===== src/rtl/axi_lite_apb_pkg.sv =====
// Shared types and constants for the AXI4-Lite to APB bridge.
package axi_lite_apb_pkg;

   // Bridge FSM states: one AXI-Lite transaction in flight at a time.
   typedef enum logic [2:0] {
      IDLE   = 3'd0,
      SETUP  = 3'd1,
      ACCESS = 3'd2,
      WRESP  = 3'd3,
      RRESP  = 3'd4
   } bridge_state_t;

   localparam logic [1:0] RESP_OKAY   = 2'b00;
   localparam logic [1:0] RESP_SLVERR = 2'b10;
   localparam logic [1:0] RESP_DECERR = 2'b11;

   // Width of the ACCESS timeout counter: enough to hold TIMEOUT_CYC itself.
   // Kept at least one bit so a disabled timeout (0) still elaborates.
   function automatic int tcnt_width(input int timeout_cyc);
      int w;
      w = $clog2(timeout_cyc + 1);
      return (w < 1) ? 1 : w;
   endfunction

endpackage


===== src/rtl/axi_lite_to_apb_bridge_timeout.sv =====
// ACCESS-phase wait counter. Cleared while in SETUP, counts ACCESS cycles
// without PREADY, and saturates once it reaches TIMEOUT_CYC.
module apb_timeout_cnt
   import axi_lite_apb_pkg::*;
#(
   parameter int TIMEOUT_CYC = 256
) (
   input  logic clk,
   input  logic rst,
   input  logic clear,
   input  logic enable,
   output logic expired
);

   localparam int CW = tcnt_width(TIMEOUT_CYC);

   logic [CW-1:0] cnt;

   // Counter register: clear has priority, then saturating increment.
   always_ff @(posedge clk or posedge rst) begin
      if (rst) begin
         cnt <= '0;
      end else if (clear) begin
         cnt <= '0;
      end else if (enable && !expired) begin
         cnt <= cnt + CW'(1);
      end
   end

   // A TIMEOUT_CYC of zero disables the abort entirely.
   assign expired = (TIMEOUT_CYC != 0) && (cnt == CW'(TIMEOUT_CYC));

endmodule


===== src/rtl/axi_lite_to_apb_bridge.sv =====
// AXI4-Lite slave to APB master bridge. Accepts one read or write at a time,
// runs it as one APB SETUP/ACCESS transfer and returns the APB status as the
// AXI response. Out-of-range addresses are answered with DECERR locally.
//
// Handshake: every AXI channel follows valid/ready; a transfer happens on a
// rising edge where both are high. AWREADY/WREADY (together) or ARREADY are
// high only in IDLE for the granted request, never while reset is asserted.
module axi_lite_to_apb_bridge
   import axi_lite_apb_pkg::*;
#(
   parameter int AW_AXI      = 32,
   parameter int DW_AXI      = 32,
   parameter int AW_APB      = 16,
   parameter int DW_APB      = 32,
   parameter int TIMEOUT_CYC = 256
) (
   input  logic                  axi_clk,
   input  logic                  sys_areset,
   // AXI-Lite write address / data / response
   input  logic [AW_AXI-1:0]     awaddr,
   input  logic [2:0]            awprot,
   input  logic                  awvalid,
   output logic                  awready,
   input  logic [DW_AXI-1:0]     wdata,
   input  logic [DW_AXI/8-1:0]   wstrb,
   input  logic                  wvalid,
   output logic                  wready,
   output logic [1:0]            bresp,
   output logic                  bvalid,
   input  logic                  bready,
   // AXI-Lite read address / data
   input  logic [AW_AXI-1:0]     araddr,
   input  logic [2:0]            arprot,
   input  logic                  arvalid,
   output logic                  arready,
   output logic [DW_AXI-1:0]     rdata,
   output logic [1:0]            rresp,
   output logic                  rvalid,
   input  logic                  rready,
   // APB master
   output logic                  psel,
   output logic                  penable,
   output logic                  pwrite,
   output logic [AW_APB-1:0]     paddr,
   output logic [DW_APB-1:0]     pwdata,
   output logic [DW_APB/8-1:0]   pstrb,
   output logic [2:0]            pprot,
   input  logic [DW_APB-1:0]     prdata,
   input  logic                  pready,
   input  logic                  pslverr,
   // Debug view of the FSM
   output bridge_state_t         state_dbg
);

   bridge_state_t state, state_nxt;

   logic              prefer_read;   // round-robin flag, 0 = write-first
   logic              wr_cand, rd_cand;
   logic              grant_wr, grant_rd;
   logic [AW_AXI-1:0] sel_addr;
   logic [2:0]        sel_prot;
   logic              sel_dec_err;
   logic [1:0]        resp_q;
   logic [DW_AXI-1:0] rdata_q;
   logic              tmo_clear, tmo_enable, tmo_expired;

   assign wr_cand = awvalid & wvalid;
   assign rd_cand = arvalid;

   // Arbitration in IDLE: round-robin when both candidates are present.
   always_comb begin
      grant_wr = 1'b0;
      grant_rd = 1'b0;
      if ((state == IDLE) && !sys_areset) begin
         if (wr_cand && (!rd_cand || !prefer_read)) begin
            grant_wr = 1'b1;
         end else if (rd_cand) begin
            grant_rd = 1'b1;
         end
      end
   end

   assign awready  = grant_wr;
   assign wready   = grant_wr;
   assign arready  = grant_rd;
   assign sel_addr = grant_wr ? awaddr : araddr;
   assign sel_prot = grant_wr ? awprot : arprot;

   // Any address bit above the APB window is a decode error.
   generate
      if (AW_APB < AW_AXI) begin : g_decode
         assign sel_dec_err = |sel_addr[AW_AXI-1:AW_APB];
      end else begin : g_no_decode
         assign sel_dec_err = 1'b0;
      end
   endgenerate

   // State register.
   always_ff @(posedge axi_clk or posedge sys_areset) begin
      if (sys_areset) begin
         state <= IDLE;
      end else begin
         state <= state_nxt;
      end
   end

   // Next-state logic and state-decoded strobes.
   always_comb begin
      state_nxt = state;
      psel      = 1'b0;
      penable   = 1'b0;
      bvalid    = 1'b0;
      rvalid    = 1'b0;
      case (state)
         IDLE: begin
            if (grant_wr || grant_rd) begin
               if (sel_dec_err) begin
                  state_nxt = grant_wr ? WRESP : RRESP;
               end else begin
                  state_nxt = SETUP;
               end
            end
         end
         SETUP: begin
            psel      = 1'b1;
            state_nxt = ACCESS;
         end
         ACCESS: begin
            psel    = 1'b1;
            penable = 1'b1;
            // PREADY takes priority over a simultaneous timeout.
            if (pready || tmo_expired) begin
               state_nxt = pwrite ? WRESP : RRESP;
            end
         end
         WRESP: begin
            bvalid = 1'b1;
            if (bready) begin
               state_nxt = IDLE;
            end
         end
         RRESP: begin
            rvalid = 1'b1;
            if (rready) begin
               state_nxt = IDLE;
            end
         end
         default: begin
            state_nxt = IDLE;
         end
      endcase
   end

   // Datapath: request capture at grant, response capture at end of ACCESS.
   always_ff @(posedge axi_clk or posedge sys_areset) begin
      if (sys_areset) begin
         prefer_read <= 1'b0;
         pwrite      <= 1'b0;
         paddr       <= '0;
         pwdata      <= '0;
         pstrb       <= '0;
         pprot       <= '0;
         resp_q      <= RESP_OKAY;
         rdata_q     <= '0;
      end else begin
         if (grant_wr || grant_rd) begin
            prefer_read <= grant_wr;
            pwrite      <= grant_wr;
            paddr       <= sel_addr[AW_APB-1:0];
            pprot       <= sel_prot;
            pstrb       <= grant_wr ? wstrb : '0;
            if (grant_wr) begin
               pwdata <= wdata;
            end
            if (sel_dec_err) begin
               resp_q  <= RESP_DECERR;
               rdata_q <= '0;
            end
         end
         if (state == ACCESS) begin
            if (pready) begin
               resp_q <= pslverr ? RESP_SLVERR : RESP_OKAY;
               if (!pwrite) begin
                  rdata_q <= prdata;
               end
            end else if (tmo_expired) begin
               resp_q  <= RESP_SLVERR;
               rdata_q <= '0;
            end
         end
      end
   end

   assign bresp     = resp_q;
   assign rresp     = resp_q;
   assign rdata     = rdata_q;
   assign state_dbg = state;

   assign tmo_clear  = (state == SETUP);
   assign tmo_enable = (state == ACCESS) && !pready;

   apb_timeout_cnt #(
      .TIMEOUT_CYC (TIMEOUT_CYC)
   ) u_timeout (
      .clk     (axi_clk),
      .rst     (sys_areset),
      .clear   (tmo_clear),
      .enable  (tmo_enable),
      .expired (tmo_expired)
   );

endmodule


===== config.mk =====
export PLATFORM = ihp-sg13g2
export DESIGN_NAME = axi_lite_to_apb_bridge
export DESIGN_NICKNAME = d
export VERILOG_FILES = /design/src/rtl/axi_lite_apb_pkg.sv /design/src/rtl/axi_lite_to_apb_bridge_timeout.sv /design/src/rtl/axi_lite_to_apb_bridge.sv
export SDC_FILE = /design/constraint.sdc
export NUM_CORES = 1
export LEC_CHECK = 0
export ABC_AREA = 0
export BUFFER_PORTS_ARGS = -buffer_cell sg13g2_buf_4
export CAP_MARGIN = 20
export CORE_MARGIN = 20
export CORE_UTILIZATION = 44
export CTS_BUF_LIST = sg13g2_buf_4
export CTS_CLUSTER_DIAMETER = 60
export DETAILED_ROUTE_END_ITERATION = 12
export MAX_ROUTING_LAYER = Metal4
export PLACE_DENSITY = 0.74
export RECOVER_POWER = 50
export SYNTH_ARGS = -nofsm -noshare
export SYNTH_HDL_FRONTEND = slang
export SYNTH_SLANG_ARGS = --single-unit

===== constraint.sdc =====
create_clock -name axi_clk -period 5.7 [get_ports axi_clk]
set_clock_uncertainty 0.15 [all_clocks]
set_input_delay 0 -clock axi_clk [delete_from_list [all_inputs] [get_ports axi_clk]]
set_output_delay 0 -clock axi_clk [all_outputs]
set_load 0.03 [all_outputs]

* After elaboration in Yosys (flattened, before gate mapping)
Index checks and enable logic that the tools add are counted.
Storage, ports and cells: register bits 102, bits of input ports 147, output and inout bits 102, word-level logic and storage cells 72
Operators by class: $add $sub $neg 1, eq/ne operators 9, multiplexer cells 34, bitwise operators 1, reduce and logical (&&, ||, !) cells 18
Operator list (count):
- 2-to-1 mux 32 bit | 7
- 2-to-1 mux 3 bit | 8
- 2-to-1 mux 9 bit | 2
- OR reduction 16 bit | 1
- one-hot mux 3 bit (5 select lines) | 1
- 2-to-1 mux 2 bit | 6
- adder 9 x 1 -> 9 bit (second input constant) | 1
- == test 9 bit (second input constant) | 1
- 2-to-1 mux 1 bit | 9
- == test 3 x 2 -> 1 bit (second input constant) | 2
- inequality test 2 bit (second input constant) | 3
- logical NOT 1 bit | 5
- logical AND 1 bit | 4
- 2-to-1 mux 4 bit | 1
- AND reduction 4 bit | 1
- == test 3 x 1 -> 1 bit (second input constant) | 1
- == test 3 bit (second input constant) | 1
- logical NOT 3 bit | 1
- logical OR 1 bit | 3
- inequality test 2 x 1 -> 1 bit (second input constant) | 1
- AND reduction 2 bit | 1
- nonzero test 2 bit | 1
- OR reduction 2 bit | 1
- AND 1 bit | 1

* Depth between registers and ports, before layout
Gate-level depths: netlist of run 1.
depth after elaboration 12, mapped depth 8, depth with buffers taken out 6

* Hierarchy
From an unflattened synthesis of run 1, not the netlist that was laid out.
Unflattened totals: cells, all modules 400, area, all modules 8367.7 um^2
By module, submodules not included:
- axi_lite_to_apb_bridge | instances 1, cells each 354, area each 7567.6 um^2, seq. area each 4556.0 um^2
- apb_timeout_cnt | instances 1, cells each 46, area each 800.2 um^2, seq. area each 440.9 um^2

* Worst setup path before layout of run 1
OpenSTA, ideal clock, no wires.
kind reg-to-reg, from register state[1], in the netlist state_dbg[1], to register paddr[0], setup time 0.122 ns, arrival time 1.223 ns, required time 5.428 ns, setup slack 4.205 ns, cell stages (with the launch flop) 7, path buffers 1, period minus slack after synthesis 1.495 ns, cell sequence dfrbpq_1 > nor4_2 > nand4_1 > inv_2 > buf_8 > mux2_1 > mux2_1
Between the ends: longest elaborated chain between the ends 4, elaborated cells on any way between the ends 6, classes of those cells mux: 3; reduce/logical: 3
RTL lines:
- from (decl) | RTL line axi_lite_to_apb_bridge.sv:55 | bridge_state_t state, state_nxt;
- from (signal assigned) | RTL line axi_lite_to_apb_bridge.sv:103 | state <= state_nxt;
- logical NOT 3 bit * | RTL line axi_lite_to_apb_bridge.sv:74 | if ((state == IDLE) && !sys_areset) begin
- logical AND 1 bit * | RTL line axi_lite_to_apb_bridge.sv:74
- 2-to-1 mux 1 bit | RTL line axi_lite_to_apb_bridge.sv:74
- 2-to-1 mux 32 bit / logical OR 1 bit (equally long branches) | RTL line axi_lite_to_apb_bridge.sv:86, axi_lite_to_apb_bridge.sv:166
- to (signal assigned) | RTL line axi_lite_to_apb_bridge.sv:169 | paddr <= sel_addr[AW_APB-1:0];
- to (decl) | RTL line axi_lite_to_apb_bridge.sv:44 | output logic [AW_APB-1:0] paddr,
Every way passes the cells marked *; elsewhere a longest branch is shown, timed or not. A chain may end at the register's enable or synchronous reset.

* Worst setup path after layout of run 1
from register state[1], in the netlist state_dbg[1], to register pprot[1]
Between the ends: longest elaborated chain between the ends 4, elaborated cells on any way between the ends 6, classes of those cells mux: 3; reduce/logical: 3
RTL lines:
- logical NOT 3 bit * | RTL line axi_lite_to_apb_bridge.sv:74
- logical AND 1 bit * | RTL line axi_lite_to_apb_bridge.sv:74
- 2-to-1 mux 1 bit | RTL line axi_lite_to_apb_bridge.sv:74
- 2-to-1 mux 3 bit / logical OR 1 bit (equally long branches) | RTL line axi_lite_to_apb_bridge.sv:87, axi_lite_to_apb_bridge.sv:166
- to (signal assigned) | RTL line axi_lite_to_apb_bridge.sv:170 | pprot <= sel_prot;
- to (decl) | RTL line axi_lite_to_apb_bridge.sv:47 | output logic [2:0] pprot,
Marks and branches as above.

==> flow_summary.yaml, run 1 <==
run_status:
  status: "finished with violations"
  violations: "fanout limit"
power:
  irDropWorstVdd_v: 0.001313
  power.density_mw_per_mm2: 199.2
  p_leak_nw: 436.8
critical_path:
  worst_path_most_repeated_cell: "buf_1"
  path_cells: "nor4_2 -> nand4_1 -> inv_2 -> buf_1 -> buf_1 -> buf_1 -> mux2_1 -> dlygate4sd3_1 -> mux2_1"
  worst-path-max-fanout: 8
  cp.depth: 9
  r2r_cells: 9
  critPathLaunchType: "flop"
  reg2reg_slack_ns: 3.03
  critPathTopFamily: "buffers and inverters"
  critical_path.max_stage_delay_ns: 0.41
  critPathRequiredTime_ns: 5.72
  arrival_ns: 2.69
  critical_path_class: "flop to flop"
  cp-end-kind: "flop"
  path_buf_inv: 5
  slowest_stage: "dlygate4sd3_1"
timing:
  fin_crit_sh_pct: 46.87
  finalHoldViolCount: 0
  rsz0062_at_grt: "false"
  min_period_ns: 2.671
  totalNegativeSetupSlack_ns: 0
  worst_slew_margin_rel_pct: 79.91
  drv_fanout: 1
  final_max_slew_viol_count: 0
  whs_ns: 0.02614
  clock.fmax_mhz: 374.3
  worst_pin_slew_ns: 0.5038
  setup_viol: 0
synthesis:
  synthSimpleGateAreaFrac_pct: 10.55
  synth_seq_cells: 102
  synth-xor-area-share_pct: 1.550
  synthCells: 392
  postSynthAreaPerCell_um2: 21.50
  synth_nets: 539
  synth-compound-area-share_pct: 8.327
  muxShareOfSynthArea_pct: 15.29
  syn-cell-area_mm2: 0.008428
  synth_top_flop_cell: "dfrbpq_1"
  ys_types: 28
  ys_seq_area_share_pct: 59.29
  synth_comb_area_leader: "multiplexers"
  ys_warn_count: 1
placement:
  dp.cells: 656
  port_buffers: 248
  place_area_mm2: 0.01195
  hpwl_um: 18650
  globalplace.congestion: 0.7734
final_layout:
  instances_no_fill: 805
  fillers: 727
  fin_area_mm2: 0.01354
  fin_util_pct: 74.03
  nNetsFinal: 944
  diodes: 0
  area_growth_pct: 60.65
  drive_above_1_share_pct: 21.49
hold_path:
  hold_path.class: "input port to flop"
  worstHoldPathCells: 6
clock_tree:
  cts_buffer_depth: 2
  post_cts_resized: 0
  clock-sinks: 102
  cts_root_buffer: "buf_4"
  cts_made_buffers: 17
  clock_latency_ns: 0.28
  clk_pin_slew_ns: 0.06
  cts_tree: "done"
  htreeDepth: 4
die:
  dieArea_mm2: 0.03183
  die_width_um: 178.4
  die_h_um: 178.4
  nWellTaps: 0
  ioPinCount: 249
  row_count: 35
  start_util_pct: 46.08
  core-area_mm2: 0.01829
global_routing:
  grt_max_degree: 17
  grt_usage_pct: 15.08
  grt_pass1_wl_um: 37980
  grt_pass1_vias: 4867
  grt_antenna_before_repair: 0
  grt_overflow: 0
detailed_routing:
  drc: 0
  viasPerCell: 5.575
  drt_first_pass_iters: 4
  via_count: 4488
  final_antenna_net_count: 0
  routedWlPerCell_um: 32.35
  dr.first_iter.drc_count: 175
  wirelength_um: 26040
flow_run:
  drv_cap: 0
stage by stage:
step           worst slack [ns]  power (W)
5_1_grt                   2.894   0.002803
4_1_cts                   3.118   0.002877
3_3_place_gp              3.453   0.002500
6_report                  3.029   0.002697
2_1_floorplan             3.587   0.002032
3_5_place_dp              3.348   0.002514
flip-flops by register name (all words and copies together) (netlist names):
register       cells
bresp              2
u_timeout.cnt      9
state_dbg          3
rdata             32
pwdata            32
pprot              3
paddr             16
pstrb              4
prefer_read        1
layer usage:
metal | vias up | wire length, um | GRT usage (%)
Metal1 | 2279 | - | -
Metal2 | 2119 | 13830 | 27.53
Metal3 | 90 | 11470 | 16.71
Metal4 | 0 | 734 | 0.5154
Metal5 | - | 0 | -
cells by family (layout without fill, tap and decap cells):
| family | Yosys count | in the layout |
|---|---|---|
| mux | 71 | 71 |
| xor+xnor | 9 | 9 |
| flops | 102 | 102 |
| compound gates | 75 | 75 |
| buf+inv | 34 | 447 |
| simple gates | 101 | 101 |
worst reg2reg max path, delay by kind of cell (launching register included):
family,cells,stage delay (ns)
flops,1,0.25
buf+inv,5,1.29
mux,2,0.39
simple gates,2,0.49
cell usage in the layout, fill, tap and decap left out, types with 3 or more instances in the layout:
master,n
nor2_1,20
a22oi_1,12
dlygate4sd3_1,122
o21ai_1,58
nand3_1,5
nand2_1,33
nor4_1,10
mux2_1,71
buf_4,168
nor3_1,4
dfrbpq_1,102
and2_1,5
xor2_1,7
buf_1,134
a21oi_1,5
nand2b_1,7
inv_1,21
nand3b_1,3
nand4_1,6
cells in the mapped netlist (3+ instances only):
master | number | area [um^2]
dfrbpq_1 | 102 | 4997
mux2_1 | 71 | 1288
o21ai_1 | 58 | 526.2
nand2_1 | 33 | 239.5
nor2_1 | 20 | 145.2
a22oi_1 | 12 | 130.2
inv_1 | 11 | 59.88
buf_1 | 10 | 72.58
nor4_1 | 10 | 108.9
buf_8 | 7 | 165.1
nand2b_1 | 7 | 63.50
xor2_1 | 7 | 101.6
nand4_1 | 6 | 65.32
a21oi_1 | 5 | 45.36
and2_1 | 5 | 45.36
nand3_1 | 5 | 45.36
nor3_1 | 4 | 36.29
nand3b_1 | 3 | 38.10
path summary, 6_finish.rpt:
kind                              startpoint           end
worst max-delay path            state_dbg[1]      pprot[1]
worst min-delay path              awaddr[19]     rdata[26]
worst max register to register  state_dbg[1]      pprot[1]
worst min register to register     rdata[15]     rdata[15]
max in group asynchronous         sys_areset     rdata[13]
min in group asynchronous         sys_areset  state_dbg[2]
layout make-up:
class | instances | area, um^2 | area share [%]
Multi-Input combinational cell | 256 | 3010 | 22.23
Inverter | 13 | 74.39 | 0.5494
Clock inverter | 10 | 54.43 | 0.4020
Sequential cell | 102 | 4997 | 36.91
Clock buffer | 17 | 246.8 | 1.823
Timing Repair Buffer | 407 | 5157 | 38.09
where the power goes:
part           total [W]  internal [W]  switching, W
clock           0.000276      0.000115      0.000161
sequential       0.00146       0.00135      0.000106
combinational   0.000962      0.000399      0.000562
total            0.00270       0.00187      0.000830
repair_timing:
| item | CTS | global route |
|---|---|---|
| setup buffers | 0 | 0 |
| hold buffers | 122 | 0 |
| hold endpoints to repair | 102 | 0 |
No activity file was read; power rests on OpenSTA's default activity.
==> run 2: changes to the inputs <==
--- a/config.mk
+++ b/config.mk
@@ -14,7 +14,7 @@
 export CTS_CLUSTER_DIAMETER = 60
 export DETAILED_ROUTE_END_ITERATION = 12
 export MAX_ROUTING_LAYER = Metal4
-export PLACE_DENSITY = 0.74
+export PLACE_DENSITY = 0.77
 export RECOVER_POWER = 50
 export SYNTH_ARGS = -nofsm -noshare
 export SYNTH_HDL_FRONTEND = slang
==> constraint.sdc (replaced) <==
create_clock -name axi_clk -period 2.28 [get_ports axi_clk]
set_clock_uncertainty 0.15 [all_clocks]
set_input_delay 0 -clock axi_clk [delete_from_list [all_inputs] [get_ports axi_clk]]
set_output_delay 0 -clock axi_clk [all_outputs]
set_load 0.03 [all_outputs]
==> run 2 against run 1 <==
Net effect:
- the run still ends with fanout limit unresolved
- hold slack got worse by 0.0073 ns
- fmax increased by 25%
- largest power group unchanged
- setup slack got worse by 2.9 ns
==> flow_summary.yaml, run 2 (synthesized netlist as in run 1, its figures left out) <==
run_status:
  status: "finished with violations"
  violations: "fanout limit"
critical_path:
  r2r-end: "paddr[12]"
  slowest_stage: "dlygate4sd3_1"
  cp-startpoint: "state_dbg[1]"
  arrival_ns: 2.17
  cp.depth: 9
  endpoint: "paddr[12]"
  path_buf_inv: 5
  r2r_cells: 9
  critPathRequiredTime_ns: 2.31
  critical_path_class: "flop to flop"
  critPathTopFamily: "buffers and inverters"
  critPathLaunchType: "flop"
  path_cells: "nor4_2 -> nand4_1 -> buf_2 -> inv_2 -> buf_1 -> buf_1 -> mux2_1 -> dlygate4sd3_1 -> mux2_1"
  regToRegStartpoint: "state_dbg[1]"
  reg2reg_slack_ns: 0.14
  worst-path-max-fanout: 8
  critical_path.max_stage_delay_ns: 0.39
  cp-end-kind: "flop"
detailed_routing:
  dr.first_iter.drc_count: 212
  drc: 0
  final_antenna_net_count: 0
  drt_first_pass_iters: 4
  via_count: 4564
  wirelength_um: 26980
  routedWlPerCell_um: 33.27
  viasPerCell: 5.628
clock_tree:
  clock-sinks: 102
  cts_made_buffers: 17
  cts_buffer_depth: 2
  htreeDepth: 4
  cts_root_buffer: "buf_4"
  cts_tree: "done"
  clock_latency_ns: 0.29
  clk_pin_slew_ns: 0.05
  post_cts_resized: 0
hold_path:
  hold_path.class: "input port to flop"
  hold_start: "awaddr[19]"
timing:
  totalNegativeSetupSlack_ns: 0
  clock.fmax_mhz: 467.6
  min_period_ns: 2.138
  worst_pin_slew_ns: 0.5773
  final_max_slew_viol_count: 0
  finalHoldViolCount: 0
  whs_ns: 0.01887
  drv_fanout: 1
  fin_crit_sh_pct: 93.79
  worst_slew_margin_rel_pct: 76.97
  rsz0062_at_grt: "false"
  setup_viol: 0
global_routing:
  grt_pass1_vias: 4885
  grt_pass1_wl_um: 39050
  grt_antenna_before_repair: 0
  grt_overflow: 0
  grt_max_degree: 17
  grt_usage_pct: 15.56
final_layout:
  layout.cells.most_common_list: "buf_4, buf_1, dlygate4sd3_1"
  area_growth_pct: 61.27
  drive_above_1_share_pct: 21.58
  instances_no_fill: 811
  final_common_cell: "buf_4"
  nNetsFinal: 950
  diodes: 0
placement:
  globalplace.congestion: 0.8027
  port_buffers: 248
  dp.cells: 660
  hpwl_um: 18860
flow_run:
  drv_cap: 0
die:
  core-area_mm2: 0.01829
  die_h_um: 178.4
  nWellTaps: 0
  die_width_um: 178.4
  row_count: 35
  start_util_pct: 46.08
  dieArea_mm2: 0.03183
  ioPinCount: 249
power:
  irDropWorstVdd_v: 0.006167
  power.density_mw_per_mm2: 500.1
  p_leak_nw: 435.0
[run 2: area by class of cell]
| class | instances | area (um^2) |
|---|---|---|
| clock buffer | 17 | 246.8 |
| clock inverter | 10 | 54.43 |
| fill | 724 | 4697 |
| inverter | 13 | 74.39 |
| multi-input combinational | 256 | 3010 |
| sequential | 102 | 4997 |
| timing repair buffer | 413 | 5209 |
[run 2: worst min path at each step]
stage / slack, ns / depth (start not counted) / endpoint
detailed placement: 0.02 / 3 / rdata[5]
CTS: 0.001 / 6 / state_dbg[1]
global route: 0.003 / 6 / rdata[27]
floorplan: -0.05 / 2 / rdata[24]
global placement: 0.01 / 3 / rdata[18]
finish: 0.02 / 6 / rdata[27]
[run 2: power by group]
group	switching [W]	total [W]	internal, W
clock	0.000408	0.000694	0.000287
combinational	0.00143	0.00244	0.00101
sequential	0.000281	0.00366	0.00338
[run 2: tightest hold or removal path: cells and delay by family]
family | cells | cell delay, ns
AND/OR/NAND/NOR | 5 | 0.36
buffers and inverters | 1 | 0.06
[run 2: repair_timing]
| item | CTS | global route |
|---|---|---|
| setup buffers | 0 | 2 |
| endpoints found under the setup margin | 0 | 16 |
| endpoints found under the hold margin | 102 | 0 |
| hold buffers | 122 | 0 |
[run 2: through the flow]
stage	utilization [%]	power, W	cell area (um^2)	setup WS, ns
floorplan	-	0.005079	8428	0.1671
global placement	65.51	0.006255	11980	0.4948
detailed placement	65.51	0.006295	11980	0.4005
finish	74.32	0.006798	13590	0.1416
global route	74.32	0.007072	13590	0.01637
CTS	78.05	0.007204	14270	0.03654
[run 2: routing by layer]
metal	track usage, %	vias up	routed length, um
Metal1	-	2296	-
Metal2	29.53	2140	14770
Metal3	16.23	128	11260
Metal4	0.7158	0	953
Metal5	-	-	0
==> run 3: changes to the inputs <==
--- a/config.mk
+++ b/config.mk
@@ -5,7 +5,7 @@
 export SDC_FILE = /design/constraint.sdc
 export NUM_CORES = 1
 export LEC_CHECK = 0
-export ABC_AREA = 0
+export ABC_AREA = 1
 export BUFFER_PORTS_ARGS = -buffer_cell sg13g2_buf_4
 export CAP_MARGIN = 20
 export CORE_MARGIN = 20
@@ -14,8 +14,9 @@
 export CTS_CLUSTER_DIAMETER = 60
 export DETAILED_ROUTE_END_ITERATION = 12
 export MAX_ROUTING_LAYER = Metal4
-export PLACE_DENSITY = 0.77
+export PLACE_DENSITY = 0.75
 export RECOVER_POWER = 50
 export SYNTH_ARGS = -nofsm -noshare
 export SYNTH_HDL_FRONTEND = slang
+export SYNTH_HIERARCHICAL = 1
 export SYNTH_SLANG_ARGS = --single-unit
==> run 3 against run 2 <==
Net effect:
- the flow still finishes with violations (fanout limit)
- total power is 8.9% higher
- critical path depth is 4 higher
- sequential share of layout area is 2.1 points lower
- global-route usage hardly changed
- largest cell class unchanged
==> flow_summary.yaml, run 3 <==
power:
  design_power_total_w: 0.007401
  irDropWorstVdd_v: 0.008665
  p_leak_nw: 494.6
  power.density_mw_per_mm2: 514.1
final_layout:
  diodes: 0
  layout.cells.most_common_list: "nand2_1, buf_4, buf_1"
  area_growth_pct: 55.78
  ff_latch_area_mm2: 0.004997
  drive_above_1_share_pct: 17.57
  instances_no_fill: 996
  multi_input_area_mm2: 0.003681
  final_common_cell: "nand2_1"
  fillers: 907
  nNetsFinal: 1135
  fin_area_mm2: 0.01440
global_routing:
  grt_antenna_before_repair: 0
  grt_usage_pct: 15.60
  grt_overflow: 0
  grt_max_degree: 17
  grt_pass1_vias: 5776
  grt_pass1_wl_um: 43230
synthesis:
  ys_types: 25
  yosysMostFrequentCell: "nand2_1"
  synthCells: 582
  synth_seq_cells: 102
  ys_warn_count: 4
  synth.area.top_cells: "dfrbpq_1, nand2_1, mux2_1"
  synth_nets: 729
  synth_area_leader_cell: "dfrbpq_1"
  ys_seq_area_share_pct: 54.07
  postSynthAreaPerCell_um2: 15.88
  synth_top_flop_cell: "dfrbpq_1"
  synth_top_area_share_pct: 54.07
  syn-cell-area_mm2: 0.009241
  synth_common_cells: "nand2_1, dfrbpq_1, nor2_1"
critical_path:
  critPathRequiredTime_ns: 2.30
  cp-end-kind: "flop"
  critical_path_class: "input port to flop"
  worst-path-max-fanout: 8
  regToRegStartpoint: "state_dbg[0]"
  reg2reg_slack_ns: 0.19
  arrival_ns: 2.15
  critPathLaunchType: "input port"
  r2r_cells: 11
  r2r-end: "rdata[18]"
timing:
  worst_pin_slew_ns: 0.3830
  totalNegativeSetupSlack_ns: 0
  worst_slew_margin_rel_pct: 84.73
  fin_crit_sh_pct: 93.41
  rsz0062_at_grt: "false"
  setup_ws_ns: 0.1503
  clock.fmax_mhz: 469.5
  drv_fanout: 1
  setup_viol: 0
  finalHoldViolCount: 0
  min_period_ns: 2.130
  final_max_slew_viol_count: 0
placement:
  place_area_mm2: 0.01286
  port_buffers: 248
  dp.cells: 850
  place_ws_ns: 0.3798
  globalplace.congestion: 0.8034
  hpwl_um: 21380
die:
  nWellTaps: 0
  row_count: 37
  dieArea_mm2: 0.03420
  die_width_um: 184.9
  core-area_mm2: 0.02021
  die_h_um: 184.9
  start_util_pct: 45.73
  ioPinCount: 249
clock_tree:
  cts_made_buffers: 17
  cts_root_buffer: "buf_4"
  clock-sinks: 102
  clk_pin_slew_ns: 0.05
  htreeDepth: 4
  clock_latency_ns: 0.29
  cts_tree: "done"
  cts_setup_buffers: 0
  cts_buffer_depth: 2
  post_cts_resized: 0
detailed_routing:
  viasPerCell: 5.626
  drt_first_pass_iters: 5
  wirelength_um: 28890
  drc: 0
  final_antenna_net_count: 0
  via_count: 5603
  routed-wl-metal4_um: 1065
  wl_metal2_um: 15560
  routedWlPerCell_um: 29.01
  dr.first_iter.drc_count: 312
  dr_wl_metal3_um: 12270
hold_path:
  hold_start: "awaddr[27]"
  whs_endpoint: "state_dbg[1]"
  worstHoldPathCells: 7
  hold_path.class: "input port to flop"
flow_run:
  drv_cap: 0
run_status:
  violations: "fanout limit"
  status: "finished with violations"
[run 3: cell count changes in the layout (fill, tap and decap cells not counted), sizes merged, moves of 14 or more]
cell and change:
inv +14, nor2 +31, a21oi +21, nand2 +175, buf +15, nand4 +28, mux2 -39, o21ai -29
[run 3: timing repair]
action / 4_1_cts / 5_1_grt
endpoints found under the setup margin: 0 / 0
hold buffers: 119 / 0
endpoints found under the hold margin: 102 / 0
[run 3: logic make-up after synthesis]
logic type | count (synthesis) | synth area share (%)
AOI/OAI and AO/OA | 58 | 5.791
and+or+nand+nor | 324 | 27.76
buffers and inverters | 66 | 6.087
muxes | 32 | 6.283
DFF | 102 | 54.07
[run 3: worst max-delay path: stages]
cell	delay [ns]
dlygate4sd3_1	0.35
dlygate4sd2_1	0.22
inv_1	0.05
nand3_1	0.20
nor2_2	0.21
nand3_1	0.21
buf_1	0.18
buf_1	0.15
nand4_1	0.07
nand2_1	0.05
nand2_1	0.04
dlygate4sd3_1	0.37
nand2_1	0.04
[run 3: final cells by class]
type                            count  share of cell area [%]
Clock buffer                       17                   1.714
Clock inverter                     10                  0.3781
Inverter                           27                   1.034
Multi-Input combinational cell    414                   25.57
Sequential cell                   102                   34.71
Timing Repair Buffer              426                   36.59
[run 3: power by group]
part / total (W) / switching (W) / internal, W
combinational: 0.00282 / 0.00172 / 0.00110
sequential: 0.00390 / 0.000359 / 0.00354
clock: 0.000685 / 0.000398 / 0.000287
[run 3: per-stage QoR]
| stage | hold slack (ns) | util (%) |
|---|---|---|
| 3_5_place_dp | 0.02928 | 63.63 |
| 2_1_floorplan | -0.03951 | - |
| 3_3_place_gp | 0.02716 | 63.63 |
| 5_1_grt | 0.05341 | 71.24 |
| 6_report | 0.04000 | 71.24 |
| 4_1_cts | 0.01918 | 74.73 |
[run 3: worst max-delay path by stage]
stage | startpoint | end | slack, ns
after floorplan | sys_areset | rdata[22] | 0.37
after global placement | state_dbg[1] | rdata[21] | 0.55
after detailed placement | state_dbg[0] | rdata[21] | 0.38
after CTS | state_dbg[0] | paddr[13] | 0.16
after global routing | sys_areset | rdata[18] | 0.03
final | sys_areset | rdata[18] | 0.15
[run 3: metal layers]
| layer | vias up | share of wire [%] | global-route usage (%) |
|---|---|---|---|
| Metal2 | 2617 | 54 | 29.86 |
| Metal4 | 0 | 3.7 | 0.1986 |
| Metal3 | 182 | 42 | 16.47 |
| Metal1 | 2804 | - | - |
| Metal5 | - | 0 | - |
